$ cat src/rtl/cpu24_pkg.sv
// Shared constants for the 24-bit execute/writeback stage: widths, opcode map, FSM states.
// CPU24_MUL_EN adds opcode 8 (MUL) to the legal set.
package cpu24_pkg;

    localparam int DATA_W     = 24;
    localparam int REG_ADDR_W = 4;
    localparam int SHAMT_W    = 5;
    localparam int OPC_W      = 4;

    localparam logic [OPC_W-1:0] OP_ADD = 4'd0;
    localparam logic [OPC_W-1:0] OP_SUB = 4'd1;
    localparam logic [OPC_W-1:0] OP_AND = 4'd2;
    localparam logic [OPC_W-1:0] OP_OR  = 4'd3;
    localparam logic [OPC_W-1:0] OP_XOR = 4'd4;
    localparam logic [OPC_W-1:0] OP_SLT = 4'd5;
    localparam logic [OPC_W-1:0] OP_SLL = 4'd6;
    localparam logic [OPC_W-1:0] OP_SRL = 4'd7;
    localparam logic [OPC_W-1:0] OP_MUL = 4'd8;

    typedef enum logic [1:0] {
        ST_IDLE = 2'd0,
        ST_MUL  = 2'd1,
        ST_WB   = 2'd2
    } state_t;

    function automatic logic op_is_legal(input logic [OPC_W-1:0] op);
`ifdef CPU24_MUL_EN
        return (op <= OP_MUL);
`else
        return (op <= OP_SRL);
`endif
    endfunction

endpackage

$ cat src/rtl/seq_multiplier.sv
// Shift-add multiplier: one partial product per cycle for W cycles after i_Start.
// o_Product is valid in the cycle o_Done is high (it includes that cycle's partial product).
module seq_multiplier #(
    parameter int W = 24
) (
    input  logic         i_Clock,
    input  logic         i_Reset,
    input  logic         i_Start,
    input  logic [W-1:0] i_A,
    input  logic [W-1:0] i_B,
    output logic         o_Done,
    output logic [W-1:0] o_Product
);

    localparam int CNT_W = $clog2(W);

    logic             r_busy;
    logic [CNT_W-1:0] r_cnt;
    logic [W-1:0]     r_acc;
    logic [W-1:0]     r_a;
    logic [W-1:0]     r_b;
    logic [W-1:0]     w_acc_nxt;
    logic             w_last;

    // Only the low W bits of the product are kept, so bits shifted out of r_a are dropped.
    assign w_acc_nxt = r_acc + (r_b[0] ? r_a : '0);
    assign w_last    = r_busy && (r_cnt == CNT_W'(W - 1));
    assign o_Done    = w_last;
    assign o_Product = w_acc_nxt;

    always_ff @(posedge i_Clock) begin
        if (i_Reset) begin
            r_busy <= 1'b0;
            r_cnt  <= '0;
            r_acc  <= '0;
            r_a    <= '0;
            r_b    <= '0;
        end else if (i_Start) begin
            r_busy <= 1'b1;
            r_cnt  <= '0;
            r_acc  <= '0;
            r_a    <= i_A;
            r_b    <= i_B;
        end else if (r_busy) begin
            r_acc <= w_acc_nxt;
            r_a   <= r_a << 1;
            r_b   <= r_b >> 1;
            if (w_last) begin
                r_busy <= 1'b0;
                r_cnt  <= '0;
            end else begin
                r_cnt <= r_cnt + 1'b1;
            end
        end
    end

endmodule

$ cat src/rtl/alu_writeback_stage.sv
// Execute/writeback stage: single-cycle ALU plus optional iterative MUL, drives the regfile write port.
// Define CPU24_MUL_EN to build the MUL state and seq_multiplier; otherwise opcode 8 is illegal.
module alu_writeback_stage
    import cpu24_pkg::*;
#(
    parameter int DATA_W     = cpu24_pkg::DATA_W,
    parameter int REG_ADDR_W = cpu24_pkg::REG_ADDR_W,
    parameter int SHAMT_W    = cpu24_pkg::SHAMT_W
) (
    input  logic                  i_Clock,
    input  logic                  i_Reset,
    input  logic                  i_InValid,
    output logic                  o_InReady,
    input  logic [3:0]            i_Opcode,
    input  logic [DATA_W-1:0]     i_ReadRS,
    input  logic [DATA_W-1:0]     i_ReadRT,
    input  logic [SHAMT_W-1:0]    i_Shamt,
    input  logic [REG_ADDR_W-1:0] i_RDIn,
    output logic [DATA_W-1:0]     o_WriteData,
    output logic [REG_ADDR_W-1:0] o_RD,
    output logic                  o_RegWrite,
    output logic                  o_Zero,
    output logic                  o_Overflow,
    output logic                  o_IllegalOp
);

    localparam int MSB = DATA_W - 1;

    state_t                r_state;
    state_t                w_state_nxt;
    logic [DATA_W-1:0]     r_write_data;
    logic [REG_ADDR_W-1:0] r_rd;
    logic                  r_reg_write;
    logic                  r_zero;
    logic                  r_overflow;
    logic                  r_illegal;

    logic                  w_ready;
    logic                  w_xfer;
    logic                  w_legal;
    logic                  w_is_mul;
    logic                  w_mul_done;
    logic [DATA_W-1:0]     w_alu;
    logic                  w_ovf;
    logic [DATA_W-1:0]     w_sum;
    logic [DATA_W-1:0]     w_diff;
    logic                  w_shift_big;

    assign w_ready  = (r_state != ST_MUL) && !i_Reset;
    assign w_xfer   = i_InValid && w_ready;
    assign w_legal  = op_is_legal(i_Opcode);

    assign w_sum       = i_ReadRS + i_ReadRT;
    assign w_diff      = i_ReadRS - i_ReadRT;
    assign w_shift_big = (i_Shamt >= SHAMT_W'(DATA_W));

    // Shifts operate on ReadRT (rd = rt << shamt), matching the classic R-type form.
    always_comb begin
        w_alu = '0;
        w_ovf = 1'b0;
        case (i_Opcode)
            OP_ADD: begin
                w_alu = w_sum;
                w_ovf = (i_ReadRS[MSB] == i_ReadRT[MSB]) && (w_sum[MSB] != i_ReadRS[MSB]);
            end
            OP_SUB: begin
                w_alu = w_diff;
                w_ovf = (i_ReadRS[MSB] != i_ReadRT[MSB]) && (w_diff[MSB] != i_ReadRS[MSB]);
            end
            OP_AND:  w_alu = i_ReadRS & i_ReadRT;
            OP_OR:   w_alu = i_ReadRS | i_ReadRT;
            OP_XOR:  w_alu = i_ReadRS ^ i_ReadRT;
            OP_SLT:  w_alu = {{(DATA_W-1){1'b0}}, ($signed(i_ReadRS) < $signed(i_ReadRT))};
            OP_SLL:  w_alu = w_shift_big ? '0 : (i_ReadRT << i_Shamt);
            OP_SRL:  w_alu = w_shift_big ? '0 : (i_ReadRT >> i_Shamt);
            default: w_alu = '0;
        endcase
    end

`ifdef CPU24_MUL_EN
    logic [DATA_W-1:0]     w_product;
    logic [REG_ADDR_W-1:0] r_mul_rd;

    assign w_is_mul = (i_Opcode == OP_MUL);

    seq_multiplier #(.W(DATA_W)) u_mul (
        .i_Clock   (i_Clock),
        .i_Reset   (i_Reset),
        .i_Start   (w_xfer && w_is_mul),
        .i_A       (i_ReadRS),
        .i_B       (i_ReadRT),
        .o_Done    (w_mul_done),
        .o_Product (w_product)
    );
`else
    assign w_is_mul   = 1'b0;
    assign w_mul_done = 1'b0;
`endif

    always_ff @(posedge i_Clock) begin
        if (i_Reset) r_state <= ST_IDLE;
        else         r_state <= w_state_nxt;
    end

    always_comb begin
        w_state_nxt = r_state;
        case (r_state)
            ST_IDLE, ST_WB: begin
                if (w_xfer) w_state_nxt = (w_legal && w_is_mul) ? ST_MUL : ST_WB;
                else        w_state_nxt = ST_IDLE;
            end
            ST_MUL:  if (w_mul_done) w_state_nxt = ST_WB;
            default: w_state_nxt = ST_IDLE;
        endcase
    end

    // Result registers only move on a real write; illegal ops leave them untouched.
    always_ff @(posedge i_Clock) begin
        if (i_Reset) begin
            r_write_data <= '0;
            r_rd         <= '0;
            r_reg_write  <= 1'b0;
            r_zero       <= 1'b0;
            r_overflow   <= 1'b0;
            r_illegal    <= 1'b0;
`ifdef CPU24_MUL_EN
            r_mul_rd     <= '0;
`endif
        end else begin
            r_reg_write <= 1'b0;
            r_illegal   <= 1'b0;
            if (w_xfer) begin
                if (!w_legal) begin
                    r_illegal <= 1'b1;
                end else if (!w_is_mul) begin
                    r_reg_write  <= 1'b1;
                    r_write_data <= w_alu;
                    r_rd         <= i_RDIn;
                    r_zero       <= (w_alu == '0);
                    r_overflow   <= w_ovf;
                end
`ifdef CPU24_MUL_EN
                else begin
                    r_mul_rd <= i_RDIn;
                end
            end else if (r_state == ST_MUL && w_mul_done) begin
                r_reg_write  <= 1'b1;
                r_write_data <= w_product;
                r_rd         <= r_mul_rd;
                r_zero       <= (w_product == '0);
                r_overflow   <= 1'b0;
`endif
            end
        end
    end

    assign o_InReady   = w_ready;
    assign o_WriteData = r_write_data;
    assign o_RD        = r_rd;
    assign o_RegWrite  = r_reg_write;
    assign o_Zero      = r_zero;
    assign o_Overflow  = r_overflow;
    assign o_IllegalOp = r_illegal;

endmodule
$ cat config.mk
export PLATFORM = asap7
export DESIGN_NAME = alu_writeback_stage
export DESIGN_NICKNAME = d
export VERILOG_FILES = /design/src/rtl/cpu24_pkg.sv /design/src/rtl/seq_multiplier.sv /design/src/rtl/alu_writeback_stage.sv
export SDC_FILE = /design/constraint.sdc
export NUM_CORES = 1
export LEC_CHECK = 0
export BUFFER_PORTS_ARGS = -buffer_cell BUFx3_ASAP7_75t_R
export CAP_MARGIN = 10
export CORE_UTILIZATION = 40
export CORNER = TC
export DETAILED_ROUTE_END_ITERATION = 10
export SYNTH_ARGS = -nofsm -noshare
export SYNTH_HDL_FRONTEND = slang
export SYNTH_HIERARCHICAL = 1
export SYNTH_MINIMUM_KEEP_SIZE = 0
export SYNTH_SLANG_ARGS = --single-unit
$ cat constraint.sdc
# times in ps, capacitances in fF
create_clock -name i_Clock -period 1077 [get_ports i_Clock]
set_input_delay 107.7 -clock i_Clock [delete_from_list [all_inputs] [get_ports i_Clock]]
set_output_delay 107.7 -clock i_Clock [all_outputs]
set_load 2 [all_outputs]
$ cat asap7_excerpts/config.mk
# Excerpt of asap7/config.mk
# The design's config.mk overrides what is set with ?=.
export DONT_USE_CELLS          = *x1p*_ASAP7* *xp*_ASAP7*
export DONT_USE_CELLS          += SDF* ICG*
export PLACE_DENSITY ?= 0.60
export MIN_ROUTING_LAYER       ?= M2
export MIN_CLK_ROUTING_LAYER   ?= M4
export MAX_ROUTING_LAYER       ?= M7
$ cat asap7_excerpts/tech.lef
# Excerpt of asap7/lef/asap7_tech_1x_201209.lef
LAYER M2
  TYPE ROUTING ;
  DIRECTION HORIZONTAL ;
  WIDTH 0.018 ;
  PITCH 0.045 0.036 ;
END M2
LAYER M3
  TYPE ROUTING ;
  DIRECTION VERTICAL ;
  PITCH 0.036 ;
  WIDTH 0.018 ;
END M3
LAYER M4
  TYPE ROUTING ;
  DIRECTION HORIZONTAL ;
  PITCH 0.048 ;
  WIDTH 0.024 ;
END M4
LAYER M5
  TYPE ROUTING ;
  DIRECTION VERTICAL ;
  PITCH 0.048 ;
  WIDTH 0.024 ;
END M5
LAYER M6
  TYPE ROUTING ;
  DIRECTION HORIZONTAL ;
  PITCH 0.064 ;
  WIDTH 0.032 ;
END M6
LAYER M7
  TYPE ROUTING ;
  DIRECTION VERTICAL ;
  PITCH 0.064 ;
  WIDTH 0.032 ;
  TYPE ROUTING ;
  DIRECTION VERTICAL ;
END M7
# Excerpt of asap7/lef/asap7sc7p5t_28_R_1x_220121a.lef
SITE asap7sc7p5t
  CLASS CORE ;
  SIZE 0.054 BY 0.270 ;
END asap7sc7p5t
$ cat asap7_excerpts/setRC.tcl
# Excerpt of asap7/setRC.tcl
# kohm/um and fF/um, for estimates until the routed wires are extracted.
set_layer_rc -layer M2 -resistance 4.62311E-02 -capacitance 1.84542E-01
set_layer_rc -layer M3 -resistance 3.63251E-02 -capacitance 1.53955E-01
set_layer_rc -layer M4 -resistance 2.03083E-02 -capacitance 1.89434E-01
set_layer_rc -layer M5 -resistance 1.93005E-02 -capacitance 1.71593E-01
set_layer_rc -layer M6 -resistance 1.18619E-02 -capacitance 1.76146E-01
set_layer_rc -layer M7 -resistance 1.25311E-02 -capacitance 1.47030E-01
set_wire_rc -signal -resistance 3.23151E-02 -capacitance 1.73323E-01
set_wire_rc -clock -resistance 5.13971E-02 -capacitance 1.44549E-01
$ cat asap7_excerpts/cells.lib
/* Parts of the Liberty data used for synthesis and timing (excerpt, values as in the source).
   Cells: for some kinds of gate, the type with the most instances after synthesis of the first run.
   It also covers part of the worst setup path after synthesis of the first run. Delay tables are
   given for some arcs of that path. Of an arc's conditions, only those that set its delay on the
   path are kept. All files have the units and conditions of the first. Everything else is left out.
   */
/* asap7/lib/NLDM/asap7sc7p5t_AO_RVT_TT_nldm_211120.lib.gz */
library (asap7sc7p5t_AO_RVT_TT_nldm_211120) {
  delay_model : table_lookup;
  capacitive_load_unit (1,ff);
  leakage_power_unit : "1pW";
  time_unit : "1ps";
  voltage_unit : "1V";
  input_threshold_pct_fall : 50;
  input_threshold_pct_rise : 50;
  nom_temperature : 25;
  nom_voltage : 0.7;
  output_threshold_pct_fall : 50;
  output_threshold_pct_rise : 50;
  slew_lower_threshold_pct_fall : 10;
  slew_lower_threshold_pct_rise : 10;
  slew_upper_threshold_pct_fall : 90;
  slew_upper_threshold_pct_rise : 90;
  operating_conditions (PVT_0P7V_25C) {
    process : 1;
    temperature : 25;
    voltage : 0.7;
  }
  lu_table_template (delay_template_7x7_x1) {
    variable_1 : input_net_transition;
    variable_2 : total_output_net_capacitance;
  }
  cell (AO21x1_ASAP7_75t_R) {
    area : 0.08748;
    leakage_power () {
      value : 121.333;
    }
    pin (Y) {
      direction : output;
      function : "(A1 * A2) + (B)";
    }
    pin (A1) {
      direction : input;
      capacitance : 0.556025;
      rise_capacitance : 0.556025;
      fall_capacitance : 0.547479;
    }
    pin (A2) {
      direction : input;
      capacitance : 0.57002;
      rise_capacitance : 0.57002;
      fall_capacitance : 0.56961;
    }
    pin (B) {
      direction : input;
      capacitance : 0.570737;
      rise_capacitance : 0.56451;
      fall_capacitance : 0.570737;
    }
  }
  cell (AO33x2_ASAP7_75t_R) {
    area : 0.1458;
    pin (Y) {
      direction : output;
      function : "(A1 * A2 * A3) + (B1 * B2 * B3)";
      timing () {
        related_pin : "B2";
        timing_sense : positive_unate;
        timing_type : combinational;
        when : "(A1 * A2 * !A3 * B1 * B3)";
        cell_rise (delay_template_7x7_x1) {
          index_1 ("5, 10, 20, 40, 80, 160, 320");
          index_2 ("1.44, 2.88, 5.76, 11.52, 23.04, 46.08, 92.16");
          values ( \
            "29.3414, 33.9394, 41.4173, 54.1544, 77.6473, 123.444, 214.662", \
            "30.549, 35.1777, 42.6423, 55.3792, 78.8693, 124.665, 215.875", \
            "32.8993, 37.4849, 44.9565, 57.7, 81.1976, 127.001, 218.217", \
            "37.3916, 42.013, 49.468, 62.2486, 85.7581, 131.574, 222.803", \
            "44.5629, 49.329, 56.9354, 69.9357, 93.5247, 139.367, 230.599", \
            "54.5714, 59.5537, 67.4264, 80.5791, 104.337, 150.396, 241.694", \
            "67.2153, 72.7906, 81.1953, 94.6699, 118.603, 164.6, 256.153" \
          );
        }
      }
    }
    pin (A1) {
      direction : input;
      capacitance : 0.492687;
      rise_capacitance : 0.487809;
      fall_capacitance : 0.492687;
    }
    pin (A2) {
      direction : input;
      capacitance : 0.428966;
      rise_capacitance : 0.428966;
      fall_capacitance : 0.426029;
    }
    pin (A3) {
      direction : input;
      capacitance : 0.462165;
      rise_capacitance : 0.462165;
      fall_capacitance : 0.45874;
    }
    pin (B1) {
      direction : input;
      capacitance : 0.525446;
      rise_capacitance : 0.525077;
      fall_capacitance : 0.525446;
    }
    pin (B2) {
      direction : input;
      capacitance : 0.467888;
      rise_capacitance : 0.467888;
      fall_capacitance : 0.460805;
    }
    pin (B3) {
      direction : input;
      capacitance : 0.489034;
      rise_capacitance : 0.489034;
      fall_capacitance : 0.481269;
    }
  }
}
/* asap7/lib/NLDM/asap7sc7p5t_INVBUF_RVT_TT_nldm_220122.lib.gz */
library (asap7sc7p5t_INVBUF_RVT_TT_nldm_211120) {
  cell (BUFx2_ASAP7_75t_R) {
    area : 0.0729;
    leakage_power () {
      value : 136.426;
    }
    pin (Y) {
      direction : output;
      function : "A";
    }
    pin (A) {
      direction : input;
      capacitance : 0.534279;
      rise_capacitance : 0.534279;
      fall_capacitance : 0.53423;
    }
  }
  cell (INVx1_ASAP7_75t_R) {
    area : 0.04374;
    leakage_power () {
      value : 51.1588;
    }
    pin (Y) {
      direction : output;
      function : "!A";
    }
    pin (A) {
      direction : input;
      capacitance : 0.619928;
      rise_capacitance : 0.619928;
      fall_capacitance : 0.619647;
    }
  }
}
/* asap7/lib/NLDM/asap7sc7p5t_OA_RVT_TT_nldm_211120.lib.gz */
library (asap7sc7p5t_OA_RVT_TT_nldm_211120) {
  cell (OA211x2_ASAP7_75t_R) {
    area : 0.11664;
    leakage_power () {
      value : 158.446;
    }
    pin (Y) {
      direction : output;
      function : "(A1 * B * C) + (A2 * B * C)";
    }
    pin (A1) {
      direction : input;
      capacitance : 0.488092;
      rise_capacitance : 0.483123;
      fall_capacitance : 0.488092;
    }
    pin (A2) {
      direction : input;
      capacitance : 0.516908;
      rise_capacitance : 0.516651;
      fall_capacitance : 0.516908;
    }
    pin (B) {
      direction : input;
      capacitance : 0.393812;
      rise_capacitance : 0.393812;
      fall_capacitance : 0.387549;
    }
    pin (C) {
      direction : input;
      capacitance : 0.404454;
      rise_capacitance : 0.404454;
      fall_capacitance : 0.395856;
    }
  }
}
/* asap7/lib/NLDM/asap7sc7p5t_SIMPLE_RVT_TT_nldm_211120.lib.gz */
library (asap7sc7p5t_SIMPLE_RVT_TT_nldm_211120) {
  lu_table_template (delay_template_7x7_x1) {
    variable_1 : input_net_transition;
    variable_2 : total_output_net_capacitance;
  }
  cell (AND5x1_ASAP7_75t_R) {
    area : 0.11664;
    pin (Y) {
      direction : output;
      function : "(A * B * C * D * E)";
      timing () {
        related_pin : "D";
        timing_sense : positive_unate;
        timing_type : combinational;
        cell_rise (delay_template_7x7_x1) {
          index_1 ("5, 10, 20, 40, 80, 160, 320");
          index_2 ("5.76, 11.52, 23.04, 46.08, 92.16, 184.32, 368.64");
          values ( \
            "60.1439, 83.6733, 129.345, 220.196, 401.77, 764.843, 1490.64", \
            "61.2407, 84.7712, 130.431, 221.31, 402.872, 765.945, 1491.74", \
            "63.0427, 86.5839, 132.24, 223.112, 404.687, 767.761, 1493.56", \
            "66.12, 89.6583, 135.326, 226.178, 407.766, 770.841, 1496.64", \
            "71.088, 94.7693, 140.462, 231.333, 412.904, 775.839, 1501.78", \
            "78.4799, 102.29, 148.416, 239.296, 420.842, 783.883, 1509.74", \
            "88.631, 112.76, 159.073, 249.875, 431.57, 794.397, 1520.23" \
          );
        }
      }
    }
    pin (A) {
      direction : input;
      capacitance : 0.515454;
      rise_capacitance : 0.513543;
      fall_capacitance : 0.515454;
    }
    pin (B) {
      direction : input;
      capacitance : 0.467662;
      rise_capacitance : 0.467662;
      fall_capacitance : 0.45698;
    }
    pin (C) {
      direction : input;
      capacitance : 0.466734;
      rise_capacitance : 0.466734;
      fall_capacitance : 0.454886;
    }
    pin (D) {
      direction : input;
      capacitance : 0.468173;
      rise_capacitance : 0.468173;
      fall_capacitance : 0.455267;
    }
    pin (E) {
      direction : input;
      capacitance : 0.505024;
      rise_capacitance : 0.505024;
      fall_capacitance : 0.491115;
    }
  }
  cell (NAND2x1_ASAP7_75t_R) {
    area : 0.08748;
    leakage_power () {
      value : 91.2355;
    }
    pin (Y) {
      direction : output;
      function : "(!A) + (!B)";
    }
    pin (A) {
      direction : input;
      capacitance : 0.990183;
      rise_capacitance : 0.990183;
      fall_capacitance : 0.953971;
    }
    pin (B) {
      direction : input;
      capacitance : 0.990331;
      rise_capacitance : 0.988843;
      fall_capacitance : 0.990331;
    }
  }
}
# The excerpt's cells in the synthesized netlist of the first run
# lib_cell count area_um2
set synth_cells_by_type {}
lappend synth_cells_by_type {INVx1 96 4.199}
lappend synth_cells_by_type {AO21x1 88 7.698}
lappend synth_cells_by_type {OA211x2 87 10.148}
lappend synth_cells_by_type {NAND2x1 83 7.261}
lappend synth_cells_by_type {BUFx2 76 5.540}
lappend synth_cells_by_type {AND5x1 8 0.933}
lappend synth_cells_by_type {AO33x2 1 0.146}
lappend synth_cells_by_type {{types not in the excerpt (44)} 748 94.041}
lappend synth_cells_by_type {{all cells} 1187 129.966}

# Worst setup path after synthesis of the first run, arc by arc
# OpenSTA, ideal clock, no wires.
dict set report synth_launch {
  path_type {input port to flip-flop}
  port_arrival_ps 107.7
}
# lib_cell arc edges input_transition_ps load_cap_fF cell_delay_ps out_arrival_ps
set synth_path_arcs {}
lappend synth_path_arcs {BUFx2 A->Y fall->fall 0.0 6.13 25.7 133.4}
lappend synth_path_arcs {AND2x2 A->Y fall->fall 24.8 2.56 29.5 162.9}
lappend synth_path_arcs {FAx1 CI->CON fall->rise 13.8 1.08 24.2 187.0}
lappend synth_path_arcs {INVx1 A->Y rise->fall 40.1 1.46 17.9 205.0}
lappend synth_path_arcs {MAJx2 C->Y fall->fall 19.6 1.10 30.6 235.6}
lappend synth_path_arcs {OA211x2 A2->Y fall->fall 11.3 2.70 36.7 272.4}
lappend synth_path_arcs {OA21x2 A2->Y fall->fall 19.9 0.55 26.1 298.5}
lappend synth_path_arcs {OR3x1 B->Y fall->fall 8.4 0.88 29.0 327.5}
lappend synth_path_arcs {AOI221x1 B1->Y fall->rise 13.1 1.46 19.6 347.1}
lappend synth_path_arcs {AND5x1 E->Y rise->rise 29.3 0.57 43.2 390.2}
lappend synth_path_arcs {AND4x1 D->Y rise->rise 15.5 0.51 30.1 420.4}
lappend synth_path_arcs {AND5x1 E->Y rise->rise 12.8 0.47 40.4 460.8}
lappend synth_path_arcs {AND5x1 D->Y rise->rise 14.6 0.47 40.4 501.3}
lappend synth_path_arcs {AO33x2 B2->Y rise->rise 14.6 0.56 28.8 530.1}
dict set report synth_capture {
  t_arrival_ps 530.1
  t_required_ps 1056.5
  slack_ps 526.4
}

==> metrics, run 1 <==
status=finished, final reports clean; power share of the combinational group=70.2%; Pleak=108.8 nW; Slew @ Worst Pin=212.8 ps; P per Cell Area=1574 nW/µm²; Final HPWL DP=3293 µm; fmax=1594 MHz; Final Core Density=41.83%; Post-CTS Setup Inserts=0; PnR Total Power=0.2110 mW; Die Width=20.03 µm; Synth Instances=1187; fin crit period=627.3 ps; Worst EP required=1118 ps; max-slew violations=0; Switching Fraction=44.31%; Async S/R FF share, synth=0%; Final Hold Fails=0; layout cell share with drive strength beyond 1=43.69%; skew final=0 ps; P&R area growth vs syn=3.142%; DR vias/cell=9.283; CTS clock-pin slew for the worst setup and hold paths=19 ps; maxcap violations=0; IO buf count=96; period utilisation layout=58.24%; slew margin rel.=33.50%; Antenna Nets Post-Route=0; antenna fix cells=0; Max FO, Critical Path=63; initial DRC count=433; Switching Power=0.09352 mW; commonest non-fill, non-tap cell in the layout=BUFx3; Most used DFF post-synth=DFFHQNx1; CP startpoint kind=input port; unrepaired setup endpoints after global routing=false; largest net degree at the start of global routing=64; htree depth=2; placed cells=1306; most frequent cells in the layout=101 x BUFx3, 96 x INVx1, 88 x AO21x1, 87 x OA211x2, 83 x NAND2x1; Hold-fix buffers, CTS=0; CTS Buf Count=5; RD Place Congestion=0.6712; First-pass DRT Iterations=6; post-synth cell types=51; Seq pwr share=18.3%; DRT M2 WL=1478 µm; Total Routing Usage GR=12.00%; sequential element share of the synthesized area=7.180%; Ports=97; Peak supply drop=0.4214 mV; Clock Tree Buf Depth=2; Syn Nets=1253; P_int=0.1174 mW; filler instances=1734; post-route insts no fill=1313; CTS Root Buffer Type=BUFx4; WL/cell=3.165 µm; first-pass GRT wire length=6096 µm; Die Height=20.03 µm; Synth Warn #=32; Synth Cell Area=130.0 µm²; post-CTS resize count=0; M3 wire len=2014 µm; Crit Path Class=input port to flop; post-synthesis register bit count=32; Post-Syn Area per Cell=0.1095 µm²; DR vias=12190; initial core utilization=40.56%; Setup TNS=0 ps; crit end category=flop; Clk Latency, worst-skew pair=53 ps; total gr overflow=0; CTS tree=done; final wirelength=4155 µm; die area=401.0 µm²; CORE AREA=320.4 µm²; crit path DAT=669 ps; worst hold-check path type=flop to flop; Row Count=66; Final setup viols=0; DR DRC count=0; nets=1247; M4 WL post-DR=509 µm; clock power share=11.5%; clk sinks=32; vias in the first global route=10500
per-layer routing:
layer | vias up | track usage [%] | share of wire, %
M1 | 4372 | - | -
M2 | 6681 | 27.88 | 36
M3 | 1015 | 24.39 | 48
M4 | 119 | 2.818 | 12
M5 | 2 | 2.950 | 3.5
M6 | 0 | 0 | 0.14
M7 | - | 0 | 0
cell usage after synthesis, types with 17 or more instances:
master,instances,area share (%)
INVx1,96,3.2
AO21x1,88,5.9
OA211x2,87,7.8
NAND2x1,83,5.6
BUFx2,76,4.3
OA21x2,73,5.7
AND2x2,67,4.5
OR3x1,66,4.4
MAJx2,54,5.5
OAI21x1,47,4.2
NOR2x1,35,2.4
AND3x1,34,2.3
XNOR2x2,33,4.1
DFFHQNx1,32,7.2
BUFx3,30,2.0
OR2x2,25,1.7
AO32x1,24,2.2
XOR2x2,23,2.8
OR4x1,22,1.7
AOI211x1,21,2.8
AND4x1,18,1.4
AO22x1,17,1.7
AOI22x1,17,1.9
critical path, cell delays in order:
cell and delay, ps:
BUFx3 48, BUFx3 85, NAND2x1 42, OA21x2 32, AO22x1 31, OA33x2 32
OA22x2 23, OA211x2 31, AND5x1 38, AND4x1 33, AND5x1 43, AND5x1 42
AO33x2 29
worst paths after layout:
path / startpoint / to / slack (ps) / cells past startpoint
setup / recovery: i_Shamt[0] / o_Zero / 450 / 13
setup reg to reg: o_WriteData[6] / o_WriteData[6] / 961 / 2
hold reg to reg: o_WriteData[15] / o_WriteData[15] / 63 / 2
hold / removal: o_WriteData[15] / o_WriteData[15] / 63 / 2
logic make-up (layout without fill, tap and decap cells):
logic type | after synthesis | in the layout | synth area share (%)
adder cells (fa/ha/maj) | 56 | 56 | 5.766
AO/OA/AOI/OAI | 459 | 459 | 43.37
XOR/XNOR | 58 | 58 | 7.180
buffers and inverters | 213 | 207 | 10.59
AND/OR/NAND/NOR | 369 | 369 | 25.91
flip-flops | 32 | 32 | 7.180
area by class of cell:
cell class	instances	area [µm²]	share of cell area, %
tap	132	3.849	2.871
multi-input combinational	942	106.9	79.73
inverter	99	4.374	3.263
sequential	32	9.331	6.961
clock buffer	7	0.7873	0.5873
timing repair buffer	101	8.835	6.591
power by group through the flow:
| stage | clock (mW) | combinational, mW | sequential (mW) |
|---|---|---|---|
| final | 0.0243 | 0.148 | 0.0385 |
| after global routing | 0.0257 | 0.153 | 0.0386 |
| after CTS | 0.0247 | 0.146 | 0.0385 |
| after detailed placement | 0 | 0.146 | 0.0399 |
| after global placement | 0 | 0.146 | 0.0399 |
| after floorplan | 0 | 0.126 | 0.0398 |
stage by stage:
stage	setup WS, ps	hold slack (ps)	instance area (µm²)
after global placement	425.4	62.89	133.3
after CTS	489.5	63.41	134.0
after detailed placement	424.0	62.81	133.3
after global routing	455.8	65.55	134.0
after floorplan	526.4	61.30	130.0
final	449.7	62.85	134.0
sequential cells by signal (all words and copies together), names as in the netlist:
signal / count
o_RD: 4
o_WriteData: 24
o_RegWrite: 1
o_IllegalOp: 1
o_Zero: 1
o_Overflow: 1
No activity file was read; power rests on OpenSTA's default activity.
==> run 2, diff against run 1 <==
==> constraint.sdc (replaced) <==
# times in ps, capacitances in fF
create_clock -name i_Clock -period 560 [get_ports i_Clock]
set_input_delay 56 -clock i_Clock [delete_from_list [all_inputs] [get_ports i_Clock]]
set_output_delay 56 -clock i_Clock [all_outputs]
set_load 2 [all_outputs]
==> run 2 against run 1 <==
  * Cell count grew 2.0%
  * Critical endpoint unchanged
  * Hold slack lost 46 ps
  * Clock skew is the same
  * Combinational power grew 95%
==> metrics, run 2 (synthesis gave the netlist of run 1 again) <==
status=finished, final reports clean; total gr overflow=0 (unchanged); Multi-input gate area=106.9 µm² (unchanged); die area=401.0 µm² (unchanged); Pleak=112.3 nW (+3.3%); antenna fix cells=0 (unchanged); DR vias=12380 (+1.6%); post-CTS resize count=0 (unchanged); Worst EP required=601 ps (-517 ps); initial core utilization=40.56% (unchanged); worst-path cell chain=BUFx3, BUFx3, NAND2x1, OA211x2, OA33x2, AO21x1, AND5x1, OA211x2, AND4x1, AND4x1, AND5x1, AND5x1, AO33x2; CP max stage cell=BUFx3; Final setup viols=0 (unchanged); DR DRC count=0 (unchanged); M3 wire len=2023 µm (+0.45%); P per Cell Area=3006 nW/µm² (+91%); unrepaired setup endpoints after global routing=false; htree depth=2 (unchanged); crit path from=i_Shamt[0]; fmax=2168 MHz; Final Hold Fails=0 (unchanged); register area=9.331 µm² (unchanged); Clock Tree Buf Depth=2 (unchanged); commonest non-fill, non-tap cell in the layout=BUFx3; Slew @ Worst Pin=114.5 ps (-98.27 ps); crit path DAT=502 ps (-166 ps); power share of the combinational group=70.5% (+0.3 points); Die Width=20.03 µm (unchanged); slew margin rel.=64.21% (+31 points); Critical Path Max Stage Delay=43 ps (-42 ps); Clk Latency, worst-skew pair=54 ps (about the same); Die Height=20.03 µm (unchanged); M4 WL post-DR=601 µm (+18%); Post-CTS Setup Inserts=0 (unchanged); Row Count=66 (unchanged); final wirelength=4254 µm (+2.4%); Antenna Nets Post-Route=0 (unchanged); first-pass GRT wire length=6148 µm (+0.85%); Hold-fix buffers, CTS=0 (unchanged); CP startpoint kind=input port; hold_sp=i_InValid; Seq pwr share=18.1% (-0.2 points); clock power share=11.4% (about the same); max reg flops=24 (unchanged); worst hold-check path type=input port to flop; Final HPWL DP=3427 µm (+4.1%); Switching Power=0.1815 mW (+94%); CTS Buf Count=5 (unchanged); WL/cell=3.177 µm (+0.39%); DR vias/cell=9.246 (-0.40%); Setup TNS=0 ps (unchanged); post-route insts no fill=1339 (+2.0%); clk sinks=32 (unchanged); Ports=97 (unchanged); P&R area growth vs syn=5.026%; Total Routing Usage GR=12.18% (+0.18 points); IO buf count=96 (unchanged); CTS tree=done; Peak supply drop=0.9467 mV (+120%); Switching Fraction=44.23% (-0.088 points); DRT M2 WL=1509 µm (+2.1%); First-pass DRT Iterations=5 (-1); nets=1273 (+2.1%); period utilisation layout=82.35%; Max FO, Critical Path=19 (-70%); P_int=0.2287 mW (+95%); worst path bufs/invs=2 (unchanged); CTS Root Buffer Type=BUFx4; fin crit period=461.2 ps; max-slew violations=0 (unchanged); layout cell share with drive strength beyond 1=44.90% (+1.2 points); largest net degree at the start of global routing=33 (-48%); RR Startpoint=o_WriteData[6]; RD Place Congestion=0.6959 (+3.7%); crit end category=flop; CTS clock-pin slew for the worst setup and hold paths=19 ps (about the same); skew final=0 ps (unchanged); Crit path max-delay family=simple AND/OR/NAND/NOR gates; Most common cell on crit path=AND5x1; initial DRC count=342 (-21%); placed cells=1332 (+2.0%); Crit Path Class=input port to flop; most frequent cells in the layout=124 x BUFx3, 96 x INVx1, 88 x AO21x1, 87 x OA211x2, 83 x NAND2x1; maxcap violations=0 (unchanged); CORE AREA=320.4 µm² (unchanged); vias in the first global route=10440 (-0.50%); filler instances=1729 (-0.29%)
-- run 2: through the flow --
stage                     cell area [µm²]  hold slack (ps)  util [%]  power [mW]  setup slack, ps
after floorplan                     130.0            59.29         -      0.3182            61.10
after global placement              135.7            62.70     42.35      0.3611            44.28
after detailed placement            135.7            62.68     42.35      0.3611            40.99
after CTS                           136.5            16.11     42.60      0.4067            104.6
after global routing                136.5            14.85     42.60      0.4211            92.31
final                               136.5            17.30     42.60      0.4103            98.85
-- run 2: final cells by class --
class | count | area share (%)
inverter | 99 | 3.204
multi-input combinational | 942 | 78.29
timing repair buffer | 127 | 8.267
clock buffer | 7 | 0.5768
tap | 132 | 2.820
sequential | 32 | 6.836
-- run 2: power groups by stage --
stage,registers [mW],clock network [mW],logic (mW)
after global placement,0.0767,0,0.284
after detailed placement,0.0767,0,0.284
after CTS,0.0741,0.0476,0.285
final,0.0741,0.0470,0.289
after global routing,0.0742,0.0496,0.297
after floorplan,0.0765,0,0.242
-- run 2: metal layers --
layer	up-vias	GRT usage, %
M1	4424	-
M2	6719	28.65
M6	0	0
M7	-	0
M5	2	2.396
M4	116	3.513
M3	1120	24.39
-- run 2: worst paths after layout --
path	to	slack, ps	cells past startpoint
setup / recovery	o_Zero	99	13
hold / removal	o_IllegalOp	17	2
setup reg to reg	o_WriteData[6]	442	2
hold reg to reg	o_WriteData[19]	63	2
==> run 3, diff against run 2 <==
--- a/config.mk
+++ b/config.mk
@@ -5,6 +5,7 @@
 export SDC_FILE = /design/constraint.sdc
 export NUM_CORES = 1
 export LEC_CHECK = 0
+export ABC_AREA = 1
 export BUFFER_PORTS_ARGS = -buffer_cell BUFx3_ASAP7_75t_R
 export CAP_MARGIN = 10
 export CORE_UTILIZATION = 40
==> constraint.sdc (replaced) <==
# times in ps, capacitances in fF
create_clock -name i_Clock -period 414 [get_ports i_Clock]
set_input_delay 41.4 -clock i_Clock [delete_from_list [all_inputs] [get_ports i_Clock]]
set_output_delay 41.4 -clock i_Clock [all_outputs]
set_load 2 [all_outputs]
==> run 3 against run 2 <==
  * Clock power increased by 65%
  * Cell area grew 17%
  * Combinational power is 48% higher
  * Synthesized cell count grew 24%
  * Global-route usage decreased by 0.93 points
  * Cell count grew 26%
==> metrics, run 3 <==
IO buf count=96 (unchanged); P per Cell Area=3779 nW/µm² (+26%); Crit Path Class=input port to flop; total gr overflow=0 (unchanged); initial DRC count=111 (-68%); CTS tree=done; synth top area cells=OAI21x1 15%, AOI21x1 14%, NAND2x1 13%; Yosys top cell by area=OAI21x1; Total Routing Usage GR=11.25% (-0.93 points); CTS clock-pin slew for the worst setup and hold paths=20 ps (about the same); CORE AREA=368.5 µm² (+15%); clk sinks=32 (unchanged); maxcap violations=0 (unchanged); dpl ws=11.72 ps (-29.27 ps); Max FO, Critical Path=4 (-15); CP max stage cell=FAx1; Post-CTS Setup Inserts=0 (unchanged); Clk Latency, worst-skew pair=54 ps (about the same); skew final=0 ps (unchanged); CP startpoint kind=input port; initial core utilization=40.26% (-0.30 points); worst-path cell chain=BUFx3, INVx1, FAx1, NAND2x1, AOI21x1, NAND3x1, NAND2x1, AND2x2, NOR2x1, NOR3x1, NAND2x1, NOR2x1, NAND2x1, NOR2x1, NAND3x1, AOI21x1; layout cell share with drive strength beyond 1=21.93% (-23 points); fmax=2882 MHz; Worst EP required=463 ps (-138 ps); Synth Warn #=32 (unchanged); Final setup viols=0 (unchanged); Multi-input gate area=123.2 µm² (+15%); Antenna Nets Post-Route=0 (unchanged); first-pass GRT wire length=6364 µm (+3.5%); Final WS setup=67.07 ps (-31.78 ps); CTS Root Buffer Type=BUFx4; P&R area growth vs syn=8.030%; Syn Nets=1534 (+22%); largest net degree at the start of global routing=38 (+15%); DRT M2 WL=1593 µm (+5.6%); Most used DFF post-synth=DFFHQNx1; post-route insts no fill=1683 (+26%); final wirelength=4302 µm (+1.1%); Row Count=71 (+7.6%); crit end category=flop; sequential element share of the synthesized area=6.290% (-0.89 points); Peak supply drop=1.757 mV (+86%); Hold-fix buffers, CTS=0 (unchanged); nets=1606 (+26%); vias in the first global route=11350 (+8.7%); CTS Buf Count=5 (unchanged); Post-Syn Area per Cell=0.1011 µm² (-7.7%); post-CTS resize count=0 (unchanged); Critical Path Max Stage Delay=41 ps (-3 ps); Die Width=21.26 µm (+6.2%); antenna fix cells=0 (unchanged); register area=9.331 µm² (unchanged); M3 wire len=2228 µm (+10%); Yosys top cell area share=15.41% (+7.6 points); fin crit period=346.9 ps; First-pass DRT Iterations=4 (-1); placed cells=1674 (+26%); worst hold-check path type=input port to flop; RD Place Congestion=0.6329 (-9.1%); filler instances=2068 (+20%); most frequent cells in the layout=223 x NAND2x1, 196 x OAI21x1, 185 x INVx1, 179 x AOI21x1, 174 x NOR2x1; period utilisation layout=83.80%; cell with the most instances after synthesis=NAND2x1; commonest non-fill, non-tap cell in the layout=NAND2x1; WL/cell=2.556 µm (-20%); max reg flops=24 (unchanged); post-synth cell types=36 (-29%); top post-synthesis cells by count=223 x NAND2x1, 196 x OAI21x1, 188 x INVx1; slew margin rel.=65.26% (+1.0 points); Die Height=21.26 µm (+6.2%); Final HPWL DP=3768 µm (+9.9%); DR DRC count=0 (unchanged); status=finished, final reports clean; Pleak=128.1 nW (+14%); M4 WL post-DR=421 µm (-30%); Synth Cell Area=148.4 µm² (+14%); unrepaired setup endpoints after global routing=false; Async S/R FF share, synth=0% (unchanged); max-slew violations=0 (unchanged); Setup TNS=0 ps (unchanged); Slew @ Worst Pin=111.2 ps (-3.350 ps); Final Hold Fails=0 (unchanged); die area=451.9 µm² (+13%); Most common cell on crit path=NAND2x1; htree depth=2 (unchanged); DR vias/cell=7.509 (-19%); DR vias=12640 (+2.1%); post-synthesis register bit count=32 (unchanged); Ports=97 (unchanged); Clock Tree Buf Depth=2 (unchanged); Synth Instances=1468 (+24%); crit path DAT=396 ps (-107 ps)
[run 3: path summary, 6_finish.rpt]
path,start,endpoint,slack (ps),depth (start not counted)
max reg2reg,o_RD[0],o_RD[0],299,3
max,i_ReadRS[1],o_Zero,67,16
min,i_Reset,o_Zero,4,2
min reg2reg,o_WriteData[15],o_WriteData[15],54,1
[run 3: kinds of logic (layout without fill, tap and decap cells)]
logic type	count (synthesis)	after routing	synth area share (%)
buffers and inverters	281	354	10.64
adders and majority gates	3	3	0.3636
xor gates and xnor gates	41	41	4.432
DFF	32	32	6.290
and+or+nand+nor	577	577	37.02
AOI/OAI and AO/OA	534	534	41.25
[run 3: layout make-up]
class | instances | share of cell area, %
Inverter | 197 | 5.495
Tap cell | 142 | 2.584
Clock buffer | 8 | 0.6459
Multi-Input combinational cell | 1155 | 76.89
Sequential cell | 32 | 5.822
Timing Repair Buffer | 149 | 8.561
[run 3: per-layer routing]
metal	share of wire, %	global-route usage [%]
M5	1.4	1.051
M4	9.8	1.967
M3	52	24.86
M2	37	25.93
M7	0	0
M6	0	0
[run 3: critical path, delay by kind of cell]
kind,cells,cell delay [ps]
fa+ha+maj,1,41
buf+inv,2,48
simple gates,11,221
compound gates,2,40
[run 3: power by group]
| group | total (mW) | internal (mW) | switching (mW) |
|---|---|---|---|
| Combinational | 0.429 | 0.151 | 0.277 |
| Sequential | 0.0994 | 0.0975 | 0.00195 |
| Clock | 0.0776 | 0.0463 | 0.0313 |
| Total | 0.606 | 0.295 | 0.310 |
[run 3: stage by stage]
| step | utilization [%] | hold WS (ps) | instance area (µm²) | power (mW) |
|---|---|---|---|---|
| final | 43.49 | 3.770 | 160.3 | 0.6056 |
| after global routing | 43.49 | 1.652 | 160.3 | 0.6272 |
| after CTS | 43.47 | 1.008 | 160.2 | 0.6052 |
| after detailed placement | 43.19 | 53.57 | 159.2 | 0.5296 |
| after global placement | 43.19 | 53.46 | 159.2 | 0.5277 |
| after floorplan | - | 43.97 | 148.4 | 0.4562 |
